$ cat src/rtl/fnd_scan_ctrl_if.sv
// Display-path bundle between the stopwatch datapath and the FND scan controller.
// Signal directions are named from the scan controller's point of view.
interface fnd_scan_ctrl_if;
   logic       i_sw;
   logic [6:0] i_msec;
   logic [5:0] i_sec;
   logic [5:0] i_min;
   logic [4:0] i_hour;
   logic [7:0] o_fnd_data;
   logic [3:0] o_fnd_com;

   modport master (
      output i_sw, i_msec, i_sec, i_min, i_hour,
      input  o_fnd_data, o_fnd_com
   );

   modport slave (
      input  i_sw, i_msec, i_sec, i_min, i_hour,
      output o_fnd_data, o_fnd_com
   );
endinterface

$ cat src/rtl/fnd_scan_ctrl.sv
// Time-multiplexed 4-digit common-anode seven-segment driver with inter-digit
// blanking and a decimal point that blinks with the hundredths count.
module fnd_scan_ctrl #(
   parameter int unsigned CLK_HZ    = 100_000_000,
   parameter int unsigned SCAN_HZ   = 1000,
   parameter int unsigned BLANK_CYC = 4
) (
   input logic            clk,
   input logic            rst_n,
   fnd_scan_ctrl_if.slave bus
);
   localparam int unsigned   DIV       = CLK_HZ / SCAN_HZ;
   localparam int unsigned   PW        = (DIV > 1) ? $clog2(DIV) : 1;
   localparam logic [PW-1:0] DIV_LAST  = PW'(DIV - 1);
   localparam logic [PW-1:0] BLANK_END = PW'(BLANK_CYC);

   logic [PW-1:0] r_presc;
   logic [1:0]    r_d;
   logic [7:0]    r_fnd_data;
   logic [3:0]    r_fnd_com;

   logic       w_tick;
   logic       w_blank;
   logic [6:0] w_msec_c;
   logic [6:0] w_sec_c;
   logic [6:0] w_min_c;
   logic [6:0] w_hour_c;
   logic [6:0] w_hi;
   logic [6:0] w_lo;
   logic [6:0] w_digit;
   logic       w_dp_n;
   logic [7:0] w_data;
   logic [3:0] w_com;

   function automatic logic [6:0] seg7(input logic [6:0] v);
      case (v)
         7'd0:    seg7 = 7'h40;
         7'd1:    seg7 = 7'h79;
         7'd2:    seg7 = 7'h24;
         7'd3:    seg7 = 7'h30;
         7'd4:    seg7 = 7'h19;
         7'd5:    seg7 = 7'h12;
         7'd6:    seg7 = 7'h02;
         7'd7:    seg7 = 7'h78;
         7'd8:    seg7 = 7'h00;
         7'd9:    seg7 = 7'h10;
         default: seg7 = 7'h7F;
      endcase
   endfunction

   assign w_tick  = (r_presc == DIV_LAST);
   assign w_blank = (r_presc < BLANK_END);

   // Out-of-range counts are pinned to their nominal maximum before the split.
   assign w_msec_c = (bus.i_msec > 7'd99) ? 7'd99 : bus.i_msec;
   assign w_sec_c  = (bus.i_sec  > 6'd59) ? 7'd59 : {1'b0, bus.i_sec};
   assign w_min_c  = (bus.i_min  > 6'd59) ? 7'd59 : {1'b0, bus.i_min};
   assign w_hour_c = (bus.i_hour > 5'd23) ? 7'd23 : {2'b00, bus.i_hour};

   assign w_hi = bus.i_sw ? w_hour_c : w_sec_c;
   assign w_lo = bus.i_sw ? w_min_c  : w_msec_c;

   always_comb begin
      w_digit = 7'd0;
      case (r_d)
         2'd3:    w_digit = w_hi / 7'd10;
         2'd2:    w_digit = w_hi % 7'd10;
         2'd1:    w_digit = w_lo / 7'd10;
         default: w_digit = w_lo % 7'd10;
      endcase
   end

   // The dp tracks the first half of each second regardless of the selected field.
   assign w_dp_n = !((r_d == 2'd2) && (w_msec_c < 7'd50));
   assign w_data = {w_dp_n, seg7(w_digit)};
   assign w_com  = w_blank ? 4'b1111 : ~(4'b0001 << r_d);

   always_ff @(posedge clk or negedge rst_n) begin
      if (!rst_n) begin
         r_presc    <= '0;
         r_d        <= 2'd0;
         r_fnd_data <= 8'hFF;
         r_fnd_com  <= 4'b1111;
      end else begin
         r_presc    <= w_tick ? '0 : r_presc + PW'(1);
         r_d        <= w_tick ? r_d + 2'd1 : r_d;
         r_fnd_data <= w_data;
         r_fnd_com  <= w_com;
      end
   end

   assign bus.o_fnd_data = r_fnd_data;
   assign bus.o_fnd_com  = r_fnd_com;
endmodule
$ cat src/flat_wrapper.sv
// flat-port wrapper written by rule: the top's interface ports become plain ports
module fnd_scan_ctrl_flat 
#(
   parameter int unsigned CLK_HZ    = 100_000_000,
   parameter int unsigned SCAN_HZ   = 1000,
   parameter int unsigned BLANK_CYC = 4
)
  (clk, rst_n, bus_i_sw, bus_i_msec, bus_i_sec, bus_i_min, bus_i_hour, bus_o_fnd_data, bus_o_fnd_com);
  fnd_scan_ctrl_if bus_i ();
  input logic clk;
  input logic rst_n;
  input wire logic [$bits(bus_i.i_sw)-1:0] bus_i_sw;
  input wire logic [$bits(bus_i.i_msec)-1:0] bus_i_msec;
  input wire logic [$bits(bus_i.i_sec)-1:0] bus_i_sec;
  input wire logic [$bits(bus_i.i_min)-1:0] bus_i_min;
  input wire logic [$bits(bus_i.i_hour)-1:0] bus_i_hour;
  output wire logic [$bits(bus_i.o_fnd_data)-1:0] bus_o_fnd_data;
  output wire logic [$bits(bus_i.o_fnd_com)-1:0] bus_o_fnd_com;
  assign bus_i.i_sw = bus_i_sw;
  assign bus_i.i_msec = bus_i_msec;
  assign bus_i.i_sec = bus_i_sec;
  assign bus_i.i_min = bus_i_min;
  assign bus_i.i_hour = bus_i_hour;
  assign bus_o_fnd_data = bus_i.o_fnd_data;
  assign bus_o_fnd_com = bus_i.o_fnd_com;
  fnd_scan_ctrl #(.CLK_HZ(CLK_HZ), .SCAN_HZ(SCAN_HZ), .BLANK_CYC(BLANK_CYC)) u_core (.clk(clk), .rst_n(rst_n), .bus(bus_i));
endmodule
$ cat config.mk
export PLATFORM = ihp-sg13g2
export DESIGN_NAME = fnd_scan_ctrl_flat
export DESIGN_NICKNAME = d
export VERILOG_FILES = /design/src/rtl/fnd_scan_ctrl_if.sv /design/src/rtl/fnd_scan_ctrl.sv /design/src/flat_wrapper.sv
export SDC_FILE = /design/constraint.sdc
export NUM_CORES = 1
export LEC_CHECK = 0
export BUFFER_PORTS_ARGS = -buffer_cell sg13g2_buf_2
export CAP_MARGIN = 15
export CORE_ASPECT_RATIO = 0.7
export CORE_MARGIN = 25
export CORE_UTILIZATION = 35
export DETAILED_ROUTE_END_ITERATION = 12
export GPL_ROUTABILITY_DRIVEN = 1
export PLACE_DENSITY = 0.63
export SYNTH_ARGS = -nofsm -noshare
export SYNTH_HDL_FRONTEND = slang
export SYNTH_SLANG_ARGS = --single-unit
$ cat constraint.sdc
create_clock -name clk -period 3.6 [get_ports clk]
set_clock_uncertainty 0.15 [all_clocks]
set_input_delay 0.36 -clock clk [delete_from_list [all_inputs] [get_ports clk]]
set_output_delay 0.36 -clock clk [all_outputs]
set_load 0.1 [all_outputs]
Word level (Yosys, flattened, before mapping)
Memory sizes are Yosys's and may differ from the RTL's. Cells that the tools add are included.

Bits in registers: 31. ROM bits: 112. Bits of input ports: 27. Output and inout bits: 12. Word-level logic and storage cells: 36. Memories: 1.

Memory list: (no name shown) (words 16, bits a word 7, read ports 1, clocked after memory_dff 0, write ports 0, line fnd_scan_ctrl.sv:36) `case (v)`.

$add $sub $neg: 2. Div/mod/pow operators: 4. Order comparisons: 6. Equality and inequality tests: 4. Shift-type cells: 1. Mux-type cells: 10. Bitwise logic cells: 1. Reduce and logical (&&, ||, !) cells: 3.

Operator list (count): $mux W7 (4); $pmux W7 S3 (1); $add A17 B1 Y17 const B (1); $eq A17 B17 Y1 const B (1); $lt A17 B3 Y1 const B (1); $mux W17 (1); $div A7 B4 Y7 const B (2); $mod A7 B4 Y7 const B (2); $gt A6 B6 Y1 const B (2); $mux W6 (2); $gt A7 B7 Y1 const B (1); $lt A7 B6 Y1 const B (1); $gt A5 B5 Y1 const B (1); $mux W5 (1); $eq A2 B2 Y1 const B (2); $mux W4 (1); $not A4 Y4 (1); $shl A1 B2 Y4 const A (1); $logic_not A3 Y1 (1); $add A2 B1 Y2 const B (1); $eq A2 B1 Y1 const B (1); $logic_and A1 B1 Y1 (1); $logic_not A1 Y1 (1).

Longest topological paths before layout
Gate-level depths: netlist of the first run.

Depth in word-level cells: 7. Mapped depth: 13. Depth with buffers taken out: 10.

Worst setup path before layout of the first run
No wires, ideal clock.

Path kind: input to register. Start: input bus_i_sw. End: register u_core.r_fnd_data[3], in the netlist u_core.bus.o_fnd_data[3]. Library setup time: 0.117 ns. Arrival: 1.621 ns. Required time: 3.333 ns. Path slack: 1.712 ns. Cell stages on the path: 11. Buffers on the path: 3. Cells stage by stage: buf_4 -> buf_2 -> mux4_1 -> or2_1 -> a221oi_1 -> nand2b_1 -> o21ai_1 -> o21ai_1 -> buf_4 -> nand4_1 -> and2_1.

Word-level cells in the longest chain between the ends: 5. Elaborated cells between the ends (all ways): 10. Classes of those cells: div (4); mux (4); reduce/logical (1); memory (1).

RTL lines: start, declared (line flat_wrapper.sv:12) `input wire logic [$bits(bus_i.i_sw)-1:0] bus_i_sw;`; $mux W7 (on tied branches) (line fnd_scan_ctrl.sv:61, fnd_scan_ctrl.sv:60); $mod A7 B4 Y7 (tied with other cells) (line fnd_scan_ctrl.sv:69) `default: w_digit = w_lo % 7'd10;`; $pmux W7 S3 (*) (line fnd_scan_ctrl.sv:65) `case (r_d)`; $mem_v2 Z16 W7 or $logic_not A3 Y1 (tied branches); $mux W7 (*) (line fnd_scan_ctrl.sv:36); end signal, assigned (line fnd_scan_ctrl.sv:87) `r_fnd_data <= w_data;`; end, declared (line fnd_scan_ctrl.sv:19) `logic [7:0] r_fnd_data;`.

Every way passes the cells marked *; elsewhere a longest branch is shown, timed or not. A chain may end at the register's enable or synchronous reset.

Final worst setup path of the first run
Ends and elaborated chain as after synthesis.

==> flow_summary.json, run 1 <==
{
  "cp.arrival_ns": 2.46,
  "period_minus_slack_ns": 2.503,
  "wl_metal3_mm": 3.117,
  "clockPowerShare_pct": 20.2,
  "crit_path_end_kind": "register",
  "grt_max_degree": 9,
  "yosys.area.top_type": "dfrbpq_1",
  "required_ns": 3.55,
  "leakage_nw": 426.4,
  "postCtsSetupBuffers": 0,
  "ys.warnings.count": 1,
  "switching_share_pct": 24.01,
  "r2r-end": "u_core.bus.o_fnd_data[3]$_DFF_PN1_",
  "initial_utilization_pct": 35.81,
  "ff2ff_setup_slack_ns": 1.24,
  "rsz0062_at_grt": "no",
  "tritoncts": "done",
  "crit_end": "u_core.bus.o_fnd_data[3]$_DFF_PN1_",
  "port_buffers": 38,
  "clkTransAtPathRegs_ns": 0.04,
  "drv_fanout": 0,
  "tns_ns": 0,
  "slew_viol_final": 0,
  "ys_types": 35,
  "startpoint_type": "input pin",
  "hp-class": "register to register",
  "multiInputGateArea_um2": 2110,
  "diodes": 0,
  "seq_area_frac_synth_pct": 38.79,
  "antenna_left": 0,
  "instances_no_fill": 316,
  "reg2regPathDepth": 12,
  "track_usage_pct": 4.108,
  "synth_top_cell_area_share_pct": 38.79,
  "root_buffer": "buf_4",
  "powerDensity_nw_per_um2": 190.1,
  "coreArea_um2": 10930,
  "clk_latency_ns": 0.21,
  "syn_area_per_cell_um2": 14.78,
  "pwr-share-comb_pct": 21.3,
  "grt-ovfl-total": 0,
  "worstMarginPinSlew_ns": 0.3334,
  "cts.sinks": 31,
  "syn-instance-count": 265,
  "cts_made_buffers": 9,
  "nets": 344,
  "cts-htree-levels": 3,
  "wl_metal2_mm": 4.048,
  "synthToLayoutAreaGrowth_pct": 10.66,
  "ys_ff_latch": 31,
  "synthTopCellsByArea": "dfrbpq_1, xnor2_1, nor2_1",
  "seqPwrFrac_pct": 58.5,
  "finalSetupViolCount": 0,
  "metal4_length_um": 94,
  "internal_power_mw": 0.6256,
  "crit_fanout": 8,
  "ir_drop_v": 0.003533,
  "fmax_ghz": 0.3996,
  "num_vias": 1885,
  "via_per_inst": 5.965,
  "synth-main-ff-cell": "dfrbpq_1",
  "wl_mm": 7.260,
  "rows": 23,
  "drtPass1Iterations": 4,
  "yosys-top-cells-count": "dfrbpq_1, inv_1, nor2_1, nand2_1, o21ai_1",
  "dieArea_um2": 24430,
  "hold_viol_final": 0,
  "gp_congestion": 0.4897,
  "routedWlPerCell_um": 22.97,
  "critPathLaunch": "bus_i_sw",
  "cts-resized-gates": 0,
  "reg2reg_from": "u_core.r_d[1]$_DFFE_PN0P_",
  "dpl_cell_area_um2": 4197,
  "cap_violations": 0,
  "whs_path_depth": 1,
  "fin_crit_sh_pct": 69.51,
  "drtIter0Drc": 64,
  "fin_area_um2": 4333,
  "hold_ws_ns": 0.1447,
  "dp_cells": 306,
  "holdBufCountCts": 0,
  "grt_pass1_vias": 1948,
  "antenna_found_initial": 0,
  "layout-drive-gt1-share_pct": 17.41,
  "hpwl_mm": 6.001,
  "status": "completed",
  "critical_path_class": "input pin to register",
  "seq_area_um2": 1519,
  "synth_most_common_cell": "dfrbpq_1",
  "grt_pass1_wl_mm": 11.59,
  "slew_headroom_pct": 86.70,
  "boundaryPins": 39,
  "drcViolationCount": 0,
  "dieHeight_um": 138.5,
  "power.switching_mw": 0.1978,
  "nFillCells": 724,
  "synth_nets": 292,
  "synth_area_um2": 3915,
  "nWellTaps": 0,
  "total_power_mw": 0.8238,
  "cts_buffer_depth": 2,
  "fp.dieW_um": 176.4
}
==> flip-flops by register name, indices dropped and copies added (netlist names) <==
name                   cells
u_core.r_presc            17
u_core.r_d                 2
u_core.bus.o_fnd_data      8
u_core.bus.o_fnd_com       4
==> critical path, cell delays in order <==
cell,delay (ns)
buf_2,0.06
buf_1,0.12
buf_1,0.16
buf_1,0.19
and4_1,0.18
a221oi_1,0.07
buf_1,0.17
or2_1,0.13
a221oi_1,0.20
nand2b_1,0.16
o21ai_1,0.07
o21ai_1,0.29
nand4_1,0.19
and2_1,0.11
==> power groups by stage <==
stage / clock [mW] / combinational (mW) / sequential [mW]
floorplan: 0 / 0.134 / 0.486
finish: 0.166 / 0.175 / 0.482
CTS: 0.171 / 0.177 / 0.482
global placement: 0 / 0.175 / 0.487
global route: 0.186 / 0.191 / 0.483
detailed placement: 0 / 0.176 / 0.487
==> cells by family after synthesis <==
group,after synthesis,synth area share (%)
AO/OA/AOI/OAI,42,11.54
XOR/XNOR,21,7.785
buffers and inverters,34,7.322
flip-flops,31,38.79
multiplexers,8,4.773
AND/OR/NAND/NOR,129,29.80
==> layout make-up <==
type                    instances  area share (%)
clock buffers                   9           3.015
clock inverters                 1          0.1256
inverters                      25           3.141
multi-input cells             200           48.70
flip-flops and latches         31           35.05
repair buffers                 50           9.966
==> per-stage QoR <==
stage,utilization (%),worst slack (ns)
floorplan,-,1.712
global placement,38.38,1.032
detailed placement,38.38,0.8903
CTS,39.63,1.115
global route,39.63,0.8546
finish,39.63,1.097
==> layout by cell type, fill, tap and decap left out, drive strengths merged, types with 7 or more instances in the layout <==
| cell type | Yosys | routed |
|---|---|---|
| nand2b | 13 | 13 |
| buf | 9 | 59 |
| nand2 | 22 | 22 |
| nor2 | 23 | 23 |
| dfrbpq | 31 | 31 |
| a221oi | 7 | 7 |
| o21ai | 18 | 18 |
| xor2 | 8 | 8 |
| nand3 | 12 | 12 |
| nor3 | 11 | 11 |
| nor2b | 9 | 9 |
| and2 | 12 | 12 |
| a21oi | 8 | 8 |
| inv | 25 | 26 |
| xnor2 | 13 | 13 |
==> worst min path at each step <==
stage | slack [ns] | start | to
2_1_floorplan | 0.12 | u_core.r_presc[4]$_DFF_PN0_ | u_core.r_presc[4]$_DFF_PN0_
3_3_place_gp | 0.13 | u_core.r_presc[4]$_DFF_PN0_ | u_core.r_presc[4]$_DFF_PN0_
3_5_place_dp | 0.13 | u_core.r_presc[4]$_DFF_PN0_ | u_core.r_presc[4]$_DFF_PN0_
4_1_cts | 0.14 | u_core.r_presc[4]$_DFF_PN0_ | u_core.r_presc[4]$_DFF_PN0_
5_1_grt | 0.15 | bus_i_msec[6] | u_core.bus.o_fnd_data[7]$_DFF_PN1_
6_report | 0.14 | u_core.r_presc[4]$_DFF_PN0_ | u_core.r_presc[4]$_DFF_PN0_
==> metal layers <==
layer	up-vias	part of all wire, %	track usage [%]
Metal5	-	0	0
Metal4	0	1.3	0
Metal3	21	43	6.436
Metal2	835	56	10.42
Metal1	1029	-	-
Note: power is estimated with default switching activity, not from simulation.
==> run 2, diff against run 1 <==
--- a/config.mk
+++ b/config.mk
@@ -12,7 +12,7 @@
 export CORE_UTILIZATION = 35
 export DETAILED_ROUTE_END_ITERATION = 12
 export GPL_ROUTABILITY_DRIVEN = 1
-export PLACE_DENSITY = 0.63
+export PLACE_DENSITY = 0.65
 export SYNTH_ARGS = -nofsm -noshare
 export SYNTH_HDL_FRONTEND = slang
 export SYNTH_SLANG_ARGS = --single-unit
==> constraint.sdc (replaced) <==
create_clock -name clk -period 2.1 [get_ports clk]
set_clock_uncertainty 0.15 [all_clocks]
set_input_delay 0.21 -clock clk [delete_from_list [all_inputs] [get_ports clk]]
set_output_delay 0.21 -clock clk [all_outputs]
set_load 0.1 [all_outputs]
==> run 2 against run 1 <==
  * Clock power increased by 72%
  * First-iteration DRC count rose by 110%
  * Core utilization rose by 1.7 points
  * Non-clock buffer count is 17 higher
  * Global-route usage hardly changed
  * Combinational power grew 79%
  * Sequential share of layout area down 1.4 points
  * Sequential power rose by 71%
  * Sequential cell count unchanged
  * Clock-buffer cell count unchanged
  * Highest routed layer unchanged
  * Via count increased by 2.7%
==> flow_summary.json, run 2 (synthesis results as in run 1) <==
{
  "fin_area_um2": 4520,
  "fp.dieW_um": 176.4,
  "clk_latency_ns": 0.22,
  "clkTransAtPathRegs_ns": 0.04,
  "ff2ff_setup_slack_ns": 0.13,
  "period_minus_slack_ns": 1.973,
  "cts-htree-levels": 3,
  "tritoncts": "done",
  "whs_path_depth": 2,
  "grt_pass1_wl_mm": 11.93,
  "drv_fanout": 0,
  "required_ns": 2.06,
  "worstPathCellList": "nor2b_2 -> mux2_2 -> a221oi_1 -> buf_1 -> a221oi_1 -> nand2b_2 -> o21ai_1 -> o21ai_1 -> buf_2 -> or2_1 -> and2_1",
  "nets": 361,
  "gr-usage-metal2_pct": 10.44,
  "crit_path_end_kind": "register",
  "dieArea_um2": 24430,
  "layout_common_cells": "buf_2, dfrbpq_1, inv_1",
  "via_per_inst": 5.811,
  "tns_ns": 0,
  "leakage_nw": 417.6,
  "critPathLaunch": "u_core.r_d[1]$_DFFE_PN0P_",
  "drcViolationCount": 0,
  "antenna_left": 0,
  "initial_utilization_pct": 35.81,
  "startpoint_type": "register",
  "r2r-end": "u_core.bus.o_fnd_data[3]$_DFF_PN1_",
  "diodes": 0,
  "hold_viol_final": 0,
  "nFillCells": 708,
  "layout-drive-gt1-share_pct": 20.42,
  "routedWlPerCell_um": 21.89,
  "cts.sinks": 31,
  "root_buffer": "buf_4",
  "reg2reg_from": "u_core.r_d[1]$_DFFE_PN0P_",
  "grt_pass1_vias": 2035,
  "boundaryPins": 39,
  "total_power_mw": 1.425,
  "critical_path_class": "register to register",
  "holdBufCountCts": 0,
  "cts_buffer_depth": 2,
  "grt_use_metal3_pct": 6.550,
  "slew_headroom_pct": 89.56,
  "dpl_cell_area_um2": 4309,
  "num_vias": 1935,
  "final_util_pct": 41.34,
  "coreArea_um2": 10930,
  "fin_crit_sh_pct": 93.96,
  "largest_reg_flops": 17,
  "synthToLayoutAreaGrowth_pct": 15.43,
  "holdPathEnd": "u_core.bus.o_fnd_data[7]$_DFF_PN1_",
  "regMostFlops": "u_core.r_presc",
  "crit_fanout": 8,
  "fmax_ghz": 0.5068,
  "hpwl_mm": 6.018,
  "grt_max_degree": 9,
  "antenna_found_initial": 0,
  "cp_top_family": "compound AO/OA/AOI/OAI gates",
  "metal4_usage_pct": 0,
  "min-delay-start": "bus_i_msec[6]",
  "gp_congestion": 0.4767,
  "dieHeight_um": 138.5,
  "port_buffers": 38,
  "grt-ovfl-total": 0,
  "wl_mm": 7.288,
  "instances_no_fill": 333,
  "reg2regPathDepth": 11,
  "hp-class": "input pin to register",
  "pre_cts_ws_ns": 0.04026,
  "slowest_stage": "a221oi_1",
  "dp_cells": 317,
  "nWellTaps": 0,
  "finalSetupViolCount": 0,
  "drtPass1Iterations": 4,
  "powerDensity_nw_per_um2": 315.3,
  "track_usage_pct": 4.144,
  "status": "completed",
  "cap_violations": 0,
  "grt_busiest_layer": "Metal2",
  "setup_slack_ns": 0.1267,
  "hold_ws_ns": 0.01367,
  "path_buf_inv": 2,
  "layout_commonest_cell": "buf_2",
  "cts_made_buffers": 9,
  "worstMarginPinSlew_ns": 0.2618,
  "cp.arrival_ns": 1.93,
  "ir_drop_v": 0.003770,
  "rows": 23,
  "slew_viol_final": 0,
  "drtIter0Drc": 136,
  "cpPeakStageDelay_ns": 0.24
}
-- run 2: cell types whose count changed in the layout (fill, tap and decap cells not counted), sizes merged --
| cell | before | now |
|---|---|---|
| buf | 59 | 76 |
-- run 2: power by group --
part	switching (mW)	total, mW	internal (mW)
clock network	0.128	0.286	0.157
registers	0.00491	0.826	0.821
logic	0.210	0.314	0.104
total	0.342	1.43	1.08
-- run 2: how the worst max path moves through the flow --
stage	to	slack, ns	depth (start not counted)
2_1_floorplan	u_core.bus.o_fnd_data[3]$_DFF_PN1_	0.26	11
3_5_place_dp	u_core.bus.o_fnd_data[3]$_DFF_PN1_	0.04	10
3_3_place_gp	u_core.bus.o_fnd_data[3]$_DFF_PN1_	0.08	13
6_report	u_core.bus.o_fnd_data[3]$_DFF_PN1_	0.13	11
4_1_cts	u_core.bus.o_fnd_data[3]$_DFF_PN1_	0.02	10
5_1_grt	u_core.bus.o_fnd_data[3]$_DFF_PN1_	-0.04	11
-- run 2: cell type report --
| cell class | instances | area [um^2] | area share [%] |
|---|---|---|---|
| timing repair buffer | 67 | 598.8 | 13.25 |
| inverter | 25 | 136.1 | 3.011 |
| multi-input combinational | 200 | 2128 | 47.09 |
| sequential | 31 | 1520 | 33.64 |
| clock inverter | 1 | 5.443 | 0.1204 |
| clock buffer | 9 | 130.6 | 2.890 |
-- run 2: repair_timing --
| item | CTS | global route |
|---|---|---|
| setup endpoints to repair | 0 | 9 |
| setup buffers | 0 | 6 |
| hold endpoints to repair | 0 | 0 |
| resized for setup | 0 | 10 |
-- run 2: routing by layer --
| layer | up-vias | wire length, um |
|---|---|---|
| Metal1 | 1064 | - |
| Metal2 | 856 | 4088 |
| Metal3 | 15 | 3158 |
| Metal4 | 0 | 41 |
| Metal5 | - | 0 |
==> run 3, diff against run 2 <==
--- a/config.mk
+++ b/config.mk
@@ -5,7 +5,7 @@
 export SDC_FILE = /design/constraint.sdc
 export NUM_CORES = 1
 export LEC_CHECK = 0
-export BUFFER_PORTS_ARGS = -buffer_cell sg13g2_buf_2
+export BUFFER_PORTS_ARGS = -buffer_cell sg13g2_buf_4
 export CAP_MARGIN = 15
 export CORE_ASPECT_RATIO = 0.7
 export CORE_MARGIN = 25
==> run 3 against run 2 <==
  * Critical path depth increased by 1
  * Critical endpoint unchanged
  * Highest routed layer unchanged
  * Register-to-register slack lost 0.02 ns
  * Hold slack gained 0.037 ns
==> flow_summary.json, run 3 (synthesis results as in run 1) <==
{
  "status": "completed",
  "worstMarginPinSlew_ns": 0.2970,
  "clk_latency_ns": 0.22,
  "required_ns": 2.06,
  "drv_fanout": 0,
  "track_usage_pct": 4.296,
  "layout_common_cells": "buf_4, dfrbpq_1, inv_1",
  "crit_fanout": 8,
  "cts_buffer_depth": 2,
  "rows": 23,
  "diodes": 0,
  "critical_path_class": "register to register",
  "root_buffer": "buf_4",
  "grt-ovfl-total": 0,
  "crit_path_end_kind": "register",
  "wl_mm": 7.521,
  "top_layer": "Metal4",
  "port_buffers": 38,
  "nets": 362,
  "initial_utilization_pct": 35.81,
  "dieHeight_um": 138.5,
  "cts_made_buffers": 9,
  "wl_metal3_mm": 3.169,
  "antenna_found_initial": 0,
  "synthToLayoutAreaGrowth_pct": 20.30,
  "cap_violations": 0,
  "fin_area_um2": 4710,
  "tritoncts": "done",
  "grt_pass1_wl_mm": 12.03,
  "layout_commonest_cell": "buf_4",
  "powerDensity_nw_per_um2": 308.6,
  "nWellTaps": 0,
  "nFillCells": 685,
  "fmax_ghz": 0.5009,
  "metal4_length_um": 102,
  "finalSetupViolCount": 0,
  "fin_crit_sh_pct": 95.07,
  "reg2regPathDepth": 12,
  "drtIter0Drc": 153,
  "tns_ns": 0,
  "cts.sinks": 31,
  "num_vias": 1919,
  "dieArea_um2": 24430,
  "startpoint_type": "register",
  "grt_pass1_vias": 1965,
  "hpwl_mm": 6.136,
  "slew_viol_final": 0,
  "ir_drop_v": 0.004123,
  "largest_reg_flops": 17,
  "wl_metal2_mm": 4.249,
  "total_power_mw": 1.453,
  "grt_max_degree": 9,
  "hold_viol_final": 0,
  "via_per_inst": 5.746,
  "antenna_left": 0,
  "clkTransAtPathRegs_ns": 0.04,
  "slew_headroom_pct": 88.15,
  "hp-class": "input pin to async pin",
  "setup_slack_ns": 0.1035,
  "dpl_cell_area_um2": 4465,
  "period_minus_slack_ns": 1.997,
  "drcViolationCount": 0,
  "coreArea_um2": 10930,
  "pre_cts_ws_ns": -0.007080,
  "cp.arrival_ns": 1.95,
  "drtPass1Iterations": 4,
  "gp_congestion": 0.4786,
  "leakage_nw": 411.3,
  "fp.dieW_um": 176.4,
  "layout-drive-gt1-share_pct": 19.76,
  "cts-htree-levels": 3,
  "routedWlPerCell_um": 22.52,
  "boundaryPins": 39,
  "regMostFlops": "u_core.r_presc"
}
[run 3: where the power goes]
part / internal (mW) / switching (mW) / total (mW)
Clock: 0.158 / 0.132 / 0.290
Sequential: 0.821 / 0.00442 / 0.825
Combinational: 0.127 / 0.211 / 0.338
Total: 1.10 / 0.348 / 1.45
[run 3: final timing paths]
kind / start / end / slack (ns)
min in group clk: bus_i_msec[1] / u_core.bus.o_fnd_data[7]$_DFF_PN1_ / 0.13
worst min-delay path: rst_n / u_core.r_presc[12]$_DFF_PN0_ / 0.05
worst min register to register: u_core.r_presc[13]$_DFF_PN0_ / u_core.r_presc[13]$_DFF_PN0_ / 0.14
max in group asynchronous: rst_n / u_core.bus.o_fnd_data[7]$_DFF_PN1_ / 1.32
worst max register to register: u_core.r_d[1]$_DFFE_PN0P_ / u_core.bus.o_fnd_data[3]$_DFF_PN1_ / 0.10
worst max-delay path: u_core.r_d[1]$_DFFE_PN0P_ / u_core.bus.o_fnd_data[3]$_DFF_PN1_ / 0.10
[run 3: routing by layer]
layer,track usage (%),vias up
Metal2,10.93,825
Metal3,6.707,28
Metal5,0,-
Metal1,-,1066
Metal4,0,0
[run 3: cell type report]
| cell class | count | area [um^2] | share of cell area [%] |
|---|---|---|---|
| multi-input cells | 200 | 2128 | 45.18 |
| repair buffers | 68 | 789.3 | 16.76 |
| inverters | 25 | 136.1 | 2.889 |
| clock inverters | 1 | 5.443 | 0.1156 |
| flip-flops and latches | 31 | 1520 | 32.28 |
| clock buffers | 9 | 130.6 | 2.774 |
[run 3: repair_timing]
| item | CTS | global route |
|---|---|---|
| hold buffers | 1 | 0 |
| setup buffers | 0 | 9 |
| gates resized for setup | 0 | 9 |
| endpoints found under the hold margin | 1 | 0 |
| endpoints found under the setup margin | 0 | 8 |
[run 3: metrics by stage]
step / std cells / utilization (%) / hold WS, ns
after floorplan: 265 / - / 0.1155
after global routing: 334 / 43.08 / 0.02723
after detailed placement: 314 / 40.84 / 0.1353
after global placement: 314 / 40.84 / 0.1345
final: 334 / 43.08 / 0.05083
after CTS: 325 / 42.23 / 0.04158
[run 3: worst max-delay path, stage by stage, from the launching register on]
cell and delay [ns]:
dfrbpq_2 0.21, nor2b_2 0.18, mux2_2 0.23, a221oi_1 0.20, buf_1 0.12, nor4_1 0.04, a221oi_1 0.13, and2_1 0.13
o21ai_1 0.07, o21ai_1 0.10, buf_2 0.13, nand4_1 0.11, and2_1 0.09
